File: src/rtl/imem_pkg.sv
// Shared types and constants for the instruction-memory load controller.
//   state_t   : controller sequencing states
//   NOP       : word returned to fetch while loading or on a bad fetch address
//   DEPTH_DEF : default imem depth in words
//   AW_DEF    : default word-address width (log2 of DEPTH_DEF)
package imem_pkg;

  localparam int unsigned DEPTH_DEF = 64;
  localparam int unsigned AW_DEF    = 6;

  localparam logic [31:0] NOP = 32'h0000_0013;

  typedef enum logic [1:0] {
    RUN     = 2'd0,
    LOAD    = 2'd1,
    RELEASE = 2'd2
  } state_t;

endpackage

File: src/rtl/byte_to_word.sv
// Assembles a little-endian byte stream into 32-bit words.
//   clk, reset   : clock, synchronous active-high reset
//   clear        : restart assembly at lane 0, dropping any partial word
//   byte_valid   : byte_data is accepted this cycle
//   byte_data    : incoming byte, first byte of a word lands in bits [7:0]
//   word_valid_c : combinational, high on the cycle the 4th byte is accepted
//   word_c       : combinational, assembled word (valid with word_valid_c)
module byte_to_word
  import imem_pkg::*;
(
  input  logic        clk,
  input  logic        reset,
  input  logic        clear,
  input  logic        byte_valid,
  input  logic [7:0]  byte_data,
  output logic        word_valid_c,
  output logic [31:0] word_c
);

  logic [1:0]  byte_cnt;
  logic [23:0] lanes;

  // Lane counter and lower three lanes; the 4th byte bypasses straight into word_c.
  always_ff @(posedge clk) begin
    if (reset || clear) begin
      byte_cnt <= '0;
      lanes    <= '0;
    end else if (byte_valid) begin
      byte_cnt <= byte_cnt + 2'd1;
      case (byte_cnt)
        2'd0:    lanes[7:0]   <= byte_data;
        2'd1:    lanes[15:8]  <= byte_data;
        2'd2:    lanes[23:16] <= byte_data;
        default: ;
      endcase
    end
  end

  assign word_valid_c = byte_valid && (byte_cnt == 2'd3);
  assign word_c       = {byte_data, lanes};

endmodule

File: src/rtl/imem_load_ctrl.sv
// Arbitrates the instruction memory between CPU fetch and a byte-stream loader.
//   clk, reset        : clock, synchronous active-high reset
//   pc / instr        : CPU fetch byte address / instruction (instr combinational)
//   fetch_err         : registered pulse for a misaligned or out-of-range pc
//   cpu_hold          : registered core hold while a load is in progress
//   ld_start, ld_len  : begin a load of ld_len words (accepted only in RUN)
//   ld_valid, ld_data : byte stream, LSB-first per word
//   ld_ready          : byte accepted when ld_valid & ld_ready
//   ld_busy           : load sequence in progress
//   ld_err            : sticky bad-length flag, cleared by the next good start
//   mem_raddr/rdata   : imem combinational read port
//   mem_we/waddr/wdata: registered imem write port
module imem_load_ctrl
  import imem_pkg::*;
#(
  parameter int unsigned DEPTH = DEPTH_DEF,
  parameter int unsigned AW    = AW_DEF
) (
  input  logic          clk,
  input  logic          reset,
  input  logic [31:0]   pc,
  output logic [31:0]   instr,
  output logic          fetch_err,
  output logic          cpu_hold,
  input  logic          ld_start,
  input  logic [AW:0]   ld_len,
  input  logic          ld_valid,
  input  logic [7:0]    ld_data,
  output logic          ld_ready,
  output logic          ld_busy,
  output logic          ld_err,
  output logic [AW-1:0] mem_raddr,
  input  logic [31:0]   mem_rdata,
  output logic          mem_we,
  output logic [AW-1:0] mem_waddr,
  output logic [31:0]   mem_wdata
);

  localparam int unsigned LW = AW + 1;

  state_t        state;
  state_t        state_nxt;
  logic [LW-1:0] len_q;
  logic [LW-1:0] word_cnt;

  logic          bad_pc_c;
  logic          len_ok_c;
  logic          start_c;
  logic          go_load_c;
  logic          accept_c;
  logic          word_valid_c;
  logic [31:0]   word_c;
  logic          last_word_c;

  logic          cpu_hold_d;
  logic          ld_ready_d;
  logic          ld_busy_d;

  // Fetch address decode and load qualification.
  assign bad_pc_c    = (pc[1:0] != 2'b00) || (pc[31:AW+2] != '0);
  assign len_ok_c    = (ld_len != '0) && (ld_len <= LW'(DEPTH));
  assign start_c     = (state == RUN) && ld_start;
  assign go_load_c   = start_c && len_ok_c;
  assign accept_c    = ld_valid && ld_ready;
  // word_cnt counts words already written, so it equals len-1 on the final word.
  assign last_word_c = word_valid_c && (word_cnt == (len_q - LW'(1)));

  assign mem_raddr = pc[AW+1:2];
  assign instr     = ((state == RUN) && !bad_pc_c) ? mem_rdata : NOP;

  byte_to_word u_b2w (
    .clk          (clk),
    .reset        (reset),
    .clear        (go_load_c),
    .byte_valid   (accept_c),
    .byte_data    (ld_data),
    .word_valid_c (word_valid_c),
    .word_c       (word_c)
  );

  // State register.
  always_ff @(posedge clk) begin
    if (reset) begin
      state <= RUN;
    end else begin
      state <= state_nxt;
    end
  end

  // Next-state logic.
  always_comb begin
    state_nxt = state;
    case (state)
      RUN:     if (go_load_c) state_nxt = LOAD;
      LOAD:    if (last_word_c) state_nxt = RELEASE;
      RELEASE: state_nxt = RUN;
      default: state_nxt = RUN;
    endcase
  end

  // Output decode from the upcoming state so the registered flags track it exactly;
  // ld_ready therefore drops on the edge that takes the last byte.
  always_comb begin
    cpu_hold_d = 1'b0;
    ld_ready_d = 1'b0;
    ld_busy_d  = 1'b0;
    case (state_nxt)
      LOAD: begin
        cpu_hold_d = 1'b1;
        ld_ready_d = 1'b1;
        ld_busy_d  = 1'b1;
      end
      RELEASE: begin
        cpu_hold_d = 1'b1;
        ld_busy_d  = 1'b1;
      end
      default: ;
    endcase
  end

  // Registered outputs, word counter and write port.
  always_ff @(posedge clk) begin
    if (reset) begin
      cpu_hold  <= 1'b0;
      ld_ready  <= 1'b0;
      ld_busy   <= 1'b0;
      ld_err    <= 1'b0;
      fetch_err <= 1'b0;
      mem_we    <= 1'b0;
      mem_waddr <= '0;
      mem_wdata <= '0;
      word_cnt  <= '0;
      len_q     <= '0;
    end else begin
      cpu_hold  <= cpu_hold_d;
      ld_ready  <= ld_ready_d;
      ld_busy   <= ld_busy_d;
      fetch_err <= (state == RUN) && bad_pc_c;
      mem_we    <= word_valid_c;
      if (start_c) begin
        ld_err <= !len_ok_c;
      end
      if (go_load_c) begin
        len_q    <= ld_len;
        word_cnt <= '0;
      end
      if (word_valid_c) begin
        mem_waddr <= word_cnt[AW-1:0];
        mem_wdata <= word_c;
        word_cnt  <= word_cnt + LW'(1);
      end
    end
  end

endmodule

File: config.mk
export PLATFORM = asap7
export DESIGN_NAME = imem_load_ctrl
export DESIGN_NICKNAME = d
export VERILOG_FILES = /design/src/rtl/imem_pkg.sv /design/src/rtl/byte_to_word.sv /design/src/rtl/imem_load_ctrl.sv
export SDC_FILE = /design/constraint.sdc
export NUM_CORES = 1
export LEC_CHECK = 0
export BUFFER_PORTS_ARGS = -buffer_cell BUFx2_ASAP7_75t_R
export CAP_MARGIN = 10
export CORE_MARGIN = 1.5
export CORE_UTILIZATION = 53
export CORNER = WC
export CTS_BUF_LIST = BUFx4_ASAP7_75t_R
export DETAILED_ROUTE_END_ITERATION = 16
export PLACE_DENSITY = 0.83
export SKIP_LAST_GASP = 1
export SLEW_MARGIN = 20
export SYNTH_ARGS = -nofsm -noshare
export SYNTH_HDL_FRONTEND = slang
export SYNTH_SLANG_ARGS = --single-unit
File: constraint.sdc
# times in ps, capacitances in fF
create_clock -name clk -period 490 [get_ports clk]
set_input_delay 73.5 -clock clk [delete_from_list [all_inputs] [get_ports clk]]
set_output_delay 73.5 -clock clk [all_outputs]
set_load 1 [all_outputs]
==> summary.txt, run 1 <==
largest net degree at the start of global routing - 42
Routed Antenna Nets - 0
Post-CTS Setup Bufs - 0
r2r setup slk - 50 ps
outcome - complete, no violations
clk slew on worst S/H paths - 41 ps
Unique masters post-synth - 33
placed inst area - 68.2 sq um
final instance area - 70.3 sq um
hold path start - reset
Worst Path Max Fanout - 16
Skew-Pair Late Insertion Delay - 94 ps
Hold/Removal Path Class - in -> reg
endpoints failing setup - 0
Vias - 4383
WP data required - 417 ps
leak pwr - 1.01 uW
Layout area overhead - 11.2%
Post-Place Cells - 643
slew margin rel. - 34.3%
power density cells - 4040 mW/mm^2
Hold Path End - word_cnt[2]
Pre-Repair DR Iteration Count - 4
CP Class - in -> out
row cnt - 40
syn_nets - 590
Final Hold Viols - 0
Worst-Margin Slew - 210 ps
Die Ht - 13.9 um
Synth area leaders - DFFHQNx1, OA211x2, NAND2x1
CP Cell Sequence - BUFx2, OR4x1, OR5x1, NOR3x1, AND3x4, BUFx12f, AND2x2, BUFx2
Vias/cell - 6.63
synthesized flop and latch total - 84
fill count - 607
leading area contributor after synthesis - DFFHQNx1
Critical R2R Launch - state[0]
hold depth - 2
IO Port Bufs - 152
unrepaired setup endpoints after global routing - false
IR drop worst, VDD - 2340 uV
final period utilization - 98.4%
FFs w/ async S/R, synth - 0%
First DRT Iteration DRCs - 123
DR DRC count - 0
YS warnings - 1
post-layout net count - 659
Synth top cells by count - DFFHQNx1, BUFx2, OA211x2, NAND2x1, INVx1
min Tclk post-route - 482 ps
Max Fclk - 2070 MHz
Crit path arrival time - 409 ps
ANT cells - 0
CTS H-Tree Depth - 3
Num CTS Buffers - 9
syn avg cell area - 0.125 sq um
Setup crit end kind - output pin
count leader, synth - DFFHQNx1
crit path max-delay cell type - OR5x1
Final HPWL DP - 1.04 mm
synthesized area - 63.2 sq um
io pins - 165
routed length per placed instance - 2.02 um
clk sinks - 84
Initial Util - 53.7%
first-pass GRT wire length - 2.05 mm
Yosys top cell area share - 38.7%
Startpoint Class - input pin
Worst path max stage delay - 79 ps
most frequent CP cell - BUFx2
drt total wl - 1.34 mm
Mapped Cells - 507
Clock Path Buffers - 2
# hold bufs at CTS - 0
Seq/Total Area, Yosys - 38.7%
share of cells above drive strength 1 - 53.5%
R2R depth - 6
Die ar. - 194 sq um
non-filler instance count after layout - 661
routability cong. - 0.540
Congestion Overflow GR - 0
chip width - 13.9 um
Max Cap Viol - 0
vias in the first global route - 4148
Core Area - 118 sq um
Reg-to-Reg End - word_cnt[2]
fin. max-slew vios - 0
clk root buf - BUFx4
total track usage - 8.13%
Setup Skew - 6.81 ps
CTS tree - built
Main synth FF type - DFFHQNx1
## sequential cells by signal (all words and copies together), names as in the netlist
| name | cells |
|---|---|
| fetch_err | 1 |
| mem_we | 1 |
| u_b2w.byte_cnt | 2 |
| ld_err | 1 |
| mem_waddr | 6 |
| u_b2w.lanes | 24 |
| len_q | 7 |
| state | 2 |
| mem_wdata | 32 |
| word_cnt | 7 |
| ld_busy | 1 |
## worst max-delay path, delay by kind of cell
kind                   cells  cell delay (ps)
buffers and inverters      3               85
and+or+nand+nor            5              249
## worst max-delay path by stage
stage                       from        end  slack [ps]  cells past startpoint
after floorplan           pc[30]  instr[24]          48                      6
after global placement    pc[30]  instr[10]        -0.6                      8
after detailed placement  pc[30]  instr[10]          -4                      8
after CTS                 pc[30]  instr[10]          -4                      8
after global routing      pc[30]  instr[10]           2                      8
final                     pc[30]  instr[10]           8                      8
## where the power goes
group	leakage (uW)	switching (uW)	total (uW)	internal, uW
Clock	0.0251	58.1	90.3	32.1
Sequential	0.214	2.39	164	162
Combinational	0.767	13.1	29.2	15.3
Total	1.01	73.7	284	209
## logic make-up after synthesis
logic type,after synthesis,share of synthesized area [%]
AND/OR/NAND/NOR,150,21.9
buffers and inverters,164,18.6
AO/OA/AOI/OAI,103,19.2
flip-flops,84,38.7
XOR/XNOR,6,1.52
## routing by layer
metal	wire length, um	global-route usage (%)	up-vias
M4	119	3.05	158
M3	621	15.5	287
M7	0	0	-
M2	443	16.3	2200
M1	-	-	1734
M5	151	5.09	4
M6	0	0.0634	0
## final cells by class
| class | instances | area (sq um) | area share, % |
|---|---|---|---|
| flip-flops and latches | 84 | 24.5 | 34.8 |
| repair buffers | 160 | 12.1 | 17.2 |
| multi-input cells | 259 | 27.1 | 38.5 |
| inverters | 62 | 2.76 | 3.92 |
| clock buffers | 9 | 0.919 | 1.31 |
| clock inverters | 7 | 0.627 | 0.892 |
| well taps | 80 | 2.33 | 3.32 |
## repair_timing
item                       4_1_cts  5_1_grt
gates resized for setup          3        6
setup endpoints to repair       23       30
hold endpoints to repair         0        0
gates cloned                     1        1
## layout by cell type, fill, tap and decap left out, types with 5 or more instances in the layout
master,synthesis,final
AND3x1,8,7
OR4x1,10,10
OR3x1,8,8
AOI21x1,6,6
BUFx2,74,156
AND2x2,31,31
AO21x1,9,9
INVx1,61,60
AND4x1,5,5
DFFHQNx1,84,84
OR2x2,11,11
NAND2x1,67,67
OA211x2,68,68
OA21x2,10,10
BUFx4,0,9
## per-stage QoR
step / setup WS (ps) / power [uW] / setup TNS, ps / hold WS (ps) / utilization (%)
after floorplan: 48.0 / 193 / 0 / 104 / -
after global placement: -0.614 / 200 / -0.851 / 103 / 57.9
after detailed placement: -4.33 / 200 / -44.7 / 103 / 57.9
after CTS: -3.88 / 285 / -46.9 / 18.9 / 59.3
after global routing: 1.88 / 291 / 0 / 19.5 / 59.7
final: 7.78 / 284 / 0 / 21.0 / 59.7
No activity file was read; power rests on OpenSTA's default activity.
==> inputs of run 2 (changes only) <==
ABC_AREA = 1   (was unset)
BUFFER_PORTS_ARGS = -buffer_cell BUFx4_ASAP7_75t_R   (was -buffer_cell BUFx2_ASAP7_75t_R)
==> run 2 against run 1 <==
  * Sequential power about the same
  * Critical path depth decreased by 5
  * Die area increased by 0.50%
  * Area after synthesis increased by 0.65%
  * Combinational power increased by 56%
  * Register-to-register slack improved by 18 ps
  * Worst hold slack improved by 4.4 ps
  * Flip-flop and latch count unchanged
  * Clock-buffer cell count increased by 1
  * Largest cell class unchanged
==> summary.txt, run 2 <==
Synth area leaders - DFFHQNx1, OA21x2, AND3x1
IR drop worst, VDD - 2230 uV
M4 GRT Util - 2.65%
Skew-Pair Late Insertion Delay - 93 ps
Core Area - 118 sq um
Final HPWL DP - 1.09 mm
clk root buf - BUFx4
global-route M3 utilization - 17.3%
Synth top cells by count - DFFHQNx1, INVx1, AND3x1, OA21x2, AO21x1
total track usage - 8.57%
Layout area overhead - 25.3%
ANT cells - 0
power density cells - 3700 mW/mm^2
hold_ws - 25.4 ps
io pins - 165
CP bufs+invs - 1
Main synth FF type - DFFHQNx1
non-filler instance count after layout - 732
share of cells above drive strength 1 - 42.5%
Hold/Removal Path Class - in -> reg
Die ar. - 195 sq um
Seq/Total Area, Yosys - 38.5%
Vias/cell - 6.62
Worst Path Max Fanout - 33
commonest cells after routing, fill and taps aside - BUFx4, DFFHQNx1, INVx1
Post-CTS Setup Bufs - 0
Die Ht - 14.0 um
routability cong. - 0.551
first-pass GRT wire length - 2.20 mm
Crit path arrival time - 377 ps
crit path max-delay cell type - DFFHQNx1
biggest regs - mem_wdata x32, u_b2w.lanes x24
CP Class - reg -> out
Clock Path Buffers - 2
Startpoint Class - register
final period utilization - 92.0%
Initial Util - 54.0%
Biggest register - mem_wdata
CP Cell Sequence - AND2x4, AND3x1, BUFx4
Routed Antenna Nets - 0
IO Port Bufs - 152
family with the most delay on the worst path - simple AND/OR/NAND/NOR gates
M2 GRT Util - 17.7%
Setup crit end kind - output pin
Final Hold Viols - 0
vias in the first global route - 4511
syn_nets - 602
Post-Place Cells - 717
Max Fclk - 2220 MHz
routed length per placed instance - 1.90 um
DR DRC count - 0
WP data required - 417 ps
chip width - 14.0 um
grt peak-use layer - M2
Num CTS Buffers - 9
final cell utilization of the core - 67.6%
leak pwr - 1.24 uW
Unique masters post-synth - 34
largest net degree at the start of global routing - 46
YS warnings - 1
leading area contributor after synthesis - DFFHQNx1
Mapped Cells - 519
r2r setup slk - 68 ps
CTS H-Tree Depth - 3
synthesized area - 63.6 sq um
Largest register FFs - 32
most common cell after layout, fill and taps aside - BUFx4
Vias - 4847
outcome - complete, no violations
Setup Skew - 6.19 ps
drt total wl - 1.39 mm
clk sinks - 84
Max Cap Viol - 0
row cnt - 40
setup TNS - 0 ps
slew margin rel. - 34.1%
endpoints failing setup - 0
Yosys top cell area share - 38.5%
clk slew on worst S/H paths - 37 ps
unrepaired setup endpoints after global routing - false
Congestion Overflow GR - 0
First DRT Iteration DRCs - 85
post-layout net count - 731
count leader, synth - DFFHQNx1
FFs w/ async S/R, synth - 0%
syn avg cell area - 0.123 sq um
CTS tree - built
Pre-Repair DR Iteration Count - 3
# hold bufs at CTS - 0
synthesized flop and latch total - 84
Worst-Margin Slew - 211 ps
Worst path max stage delay - 111 ps
fin. max-slew vios - 0
min Tclk post-route - 451 ps
## run 2: final timing paths
check                        from             to  depth (start not counted)
setup / recovery         state[0]      instr[28]                          3
hold / removal          ld_len[5]       len_q[5]                          2
setup reg to reg         state[0]       state[0]                         10
hold reg to reg   u_b2w.lanes[10]  mem_wdata[10]                          1
## run 2: power breakdown
group / leakage [uW] / total (uW) / internal (uW) / switching, uW
Sequential: 0.213 / 164 / 161 / 2.50
Clock: 0.0222 / 85.5 / 32.1 / 53.3
Combinational: 1.01 / 45.5 / 23.6 / 20.9
## run 2: per-stage QoR
stage,instance area (sq um),power (uW),setup slack (ps)
finish,79.7,295,39.0
global route,79.7,303,25.6
CTS,79.7,296,39.6
detailed placement,78.2,216,47.7
global placement,78.2,216,52.5
floorplan,63.6,201,125
## run 2: area by class of cell
class / count / area (sq um)
Clock buffer: 10 / 1.02
Clock inverter: 5 / 0.379
Fill cell: 602 / 38.1
Inverter: 83 / 3.82
Multi-Input combinational cell: 308 / 31.1
Sequential cell: 84 / 24.5
Tap cell: 80 / 2.33
Timing Repair Buffer: 162 / 16.5
## run 2: worst register-to-register path, delay by kind of cell, from the launching register on
family,cells,stage delay [ps]
simple gates,5,142
flops,1,111
buf+inv,3,108
compound gates,2,45
## run 2: logic make-up after synthesis
family                 Yosys count  share of synthesized area (%)
AND/OR/NAND/NOR                159                           24.3
AO/OA/AOI/OAI                  143                           23.1
buffers and inverters          127                           12.6
flip-flops                      84                           38.5
XOR/XNOR                         6                           1.54
## run 2: routing by layer
layer | share of wire, % | wire (um) | vias to the layer above
M2 | 35 | 488 | 2468
M4 | 7.7 | 107 | 146
M6 | 0 | 0 | 0
M3 | 48 | 671 | 310
M5 | 9.0 | 126 | 2
M1 | - | - | 1921
M7 | 0 | 0 | -
## run 2: timing repair
| item | CTS | global route |
|---|---|---|
| endpoints found under the setup margin | 21 | 0 |
| endpoints found under the hold margin | 0 | 0 |
| gates resized for setup | 1 | 0 |
==> inputs of run 3 (changes only) <==
GPL_TIMING_DRIVEN = 0   (was unset)
==> run 3 against run 2 <==
  * Routed wire length rose by 9.8%
  * Non-clock buffer count grew 41
  * Sequential power about the same
  * Critical path depth is 5 higher
  * Power is 3.7% higher
  * Utilization grew 3.6 points
  * Register-to-register slack improved by 20 ps
  * Combinational power up 14%
  * Clock power increased by 6.9%
  * Sequential share of layout area fell by 1.5 points
  * Largest cell class unchanged
  * Via count grew 4.9%
  * Largest power group unchanged
==> summary.txt, run 3 (synthesized netlist as in run 2, its figures left out) <==
Max Fclk - 2160 MHz
total track usage - 9.46%
clk slew on worst S/H paths - 40 ps
Reg power frac - 53.2%
Initial Util - 54.0%
Setup crit end kind - output pin
slew margin rel. - 69.2%
Largest register FFs - 32
largest net degree at the start of global routing - 16
first-pass GRT wire length - 2.39 mm
wire length on M4 - 141 um
CTS H-Tree Depth - 3
power density cells - 3650 mW/mm^2
Comb pwr share - 16.9%
io pins - 165
crit path launch - pc[8]
commonest cells after routing, fill and taps aside - BUFx4, DFFHQNx1, INVx1
Worst-Margin Slew - 98.7 ps
post-layout net count - 772
ANT cells - 0
drt total wl - 1.53 mm
final period utilization - 94.6%
routed length per placed instance - 1.98 um
IO Port Bufs - 158
final cell utilization of the core - 71.2%
Crit path arrival time - 390 ps
Final Hold Viols - 0
CTS tree - built
leak pwr - 1.34 uW
min Tclk post-route - 464 ps
Pint - 221 uW
Startpoint Class - input pin
Routed Antenna Nets - 0
chip width - 14.0 um
M2 WL - 524 um
most common cell after layout, fill and taps aside - BUFx4
clk sinks - 84
non-filler instance count after layout - 774
clk root buf - BUFx4
row cnt - 40
IR drop worst, VDD - 2590 uV
Critical R2R Launch - state[0]
First DRT Iteration DRCs - 105
clock share of power - 29.9%
Die Ht - 14.0 um
Vias/cell - 6.57
hold_ws - 7.93 ps
fin. max-slew vios - 0
Pre-Repair DR Iteration Count - 3
outcome - complete, no violations
Setup Skew - 6.92 ps
Tot Pwr - 306 uW
endpoints failing setup - 0
Biggest register - mem_wdata
Die ar. - 195 sq um
Skew-Pair Late Insertion Delay - 96 ps
Post-Place Cells - 757
DR DRC count - 0
sw frac - 27.4%
Core Area - 118 sq um
cells resized by post-CTS repair - 0
Vias - 5085
vias in the first global route - 4849
routability cong. - 0.626
Layout area overhead - 31.9%
Num CTS Buffers - 9
routed length on M3 - 722 um
Worst Path Max Fanout - 10
Clock Path Buffers - 2
Hold/Removal Path Class - in -> reg
Net Sw Power - 83.9 uW
WP data required - 417 ps
Max Cap Viol - 0
CP Class - in -> out
biggest regs - mem_wdata x32, u_b2w.lanes x24
Congestion Overflow GR - 0
Final HPWL DP - 1.25 mm
share of cells above drive strength 1 - 45.8%
hold path start - reset
unrepaired setup endpoints after global routing - false
setup TNS - 0 ps
-- run 3: cell types whose count changed in the layout (fill, tap and decap cells not counted), moves of 2 or more --
cell,delta
BUFx12f,+2
BUFx2,+22
BUFx6f,+2
BUFx3,+5
BUFx4,+5
BUFx4f,+5
-- run 3: worst max-delay path, cell delays in order --
cell and delay (ps):
BUFx4 35, NOR2x1 16, AND3x1 35, AND4x1 41, AND2x2 42, BUFx2 53
AND3x1 52, BUFx4 40
-- run 3: layout make-up --
type                       instances  area [sq um]
sequential                        84          24.5
buffer                            44          4.24
timing repair buffer             159          16.2
inverter                          83          3.81
multi-input combinational        308          31.1
fill                             660          33.9
clock inverter                     7         0.846
tap                               80          2.33
clock buffer                       9         0.919
-- run 3: final timing paths --
path,slack (ps),cells past startpoint,endpoint
max,26,8,instr[23]
min,8,2,mem_we
max reg2reg,89,9,mem_waddr[1]
min reg2reg,75,1,mem_wdata[0]
-- run 3: power groups by stage --
stage	Clock [uW]	Combinational (uW)	Sequential [uW]
finish	91.4	51.9	163
global route	97.7	54.3	163
CTS	92.2	51.8	163
detailed placement	0	51.7	170
global placement	0	51.0	170
floorplan	0	31.4	170
-- run 3: stage by stage --
| stage | setup WS, ps | instance area, sq um |
|---|---|---|
| final | 26.4 | 83.9 |
| after global routing | 15.8 | 83.9 |
| after CTS | 8.32 | 83.8 |
| after detailed placement | 29.3 | 82.1 |
| after global placement | 32.5 | 82.1 |
| after floorplan | 125 | 63.6 |
-- run 3: repair_timing --
action / 4_1_cts / 5_1_grt
setup endpoints to repair: 0 / 11
hold buffers: 0 / 0
setup buffers: 0 / 1
-- run 3: per-layer routing --
metal  vias up  share of wire, %  global-route usage, %
M6           0                 0                      0
M2        2608                34                   19.1
M7           -                 0                      0
M4         152               9.2                   3.74
M5           0               9.3                   4.57
M3         322                47                   18.9
M1        2003                 -                      -
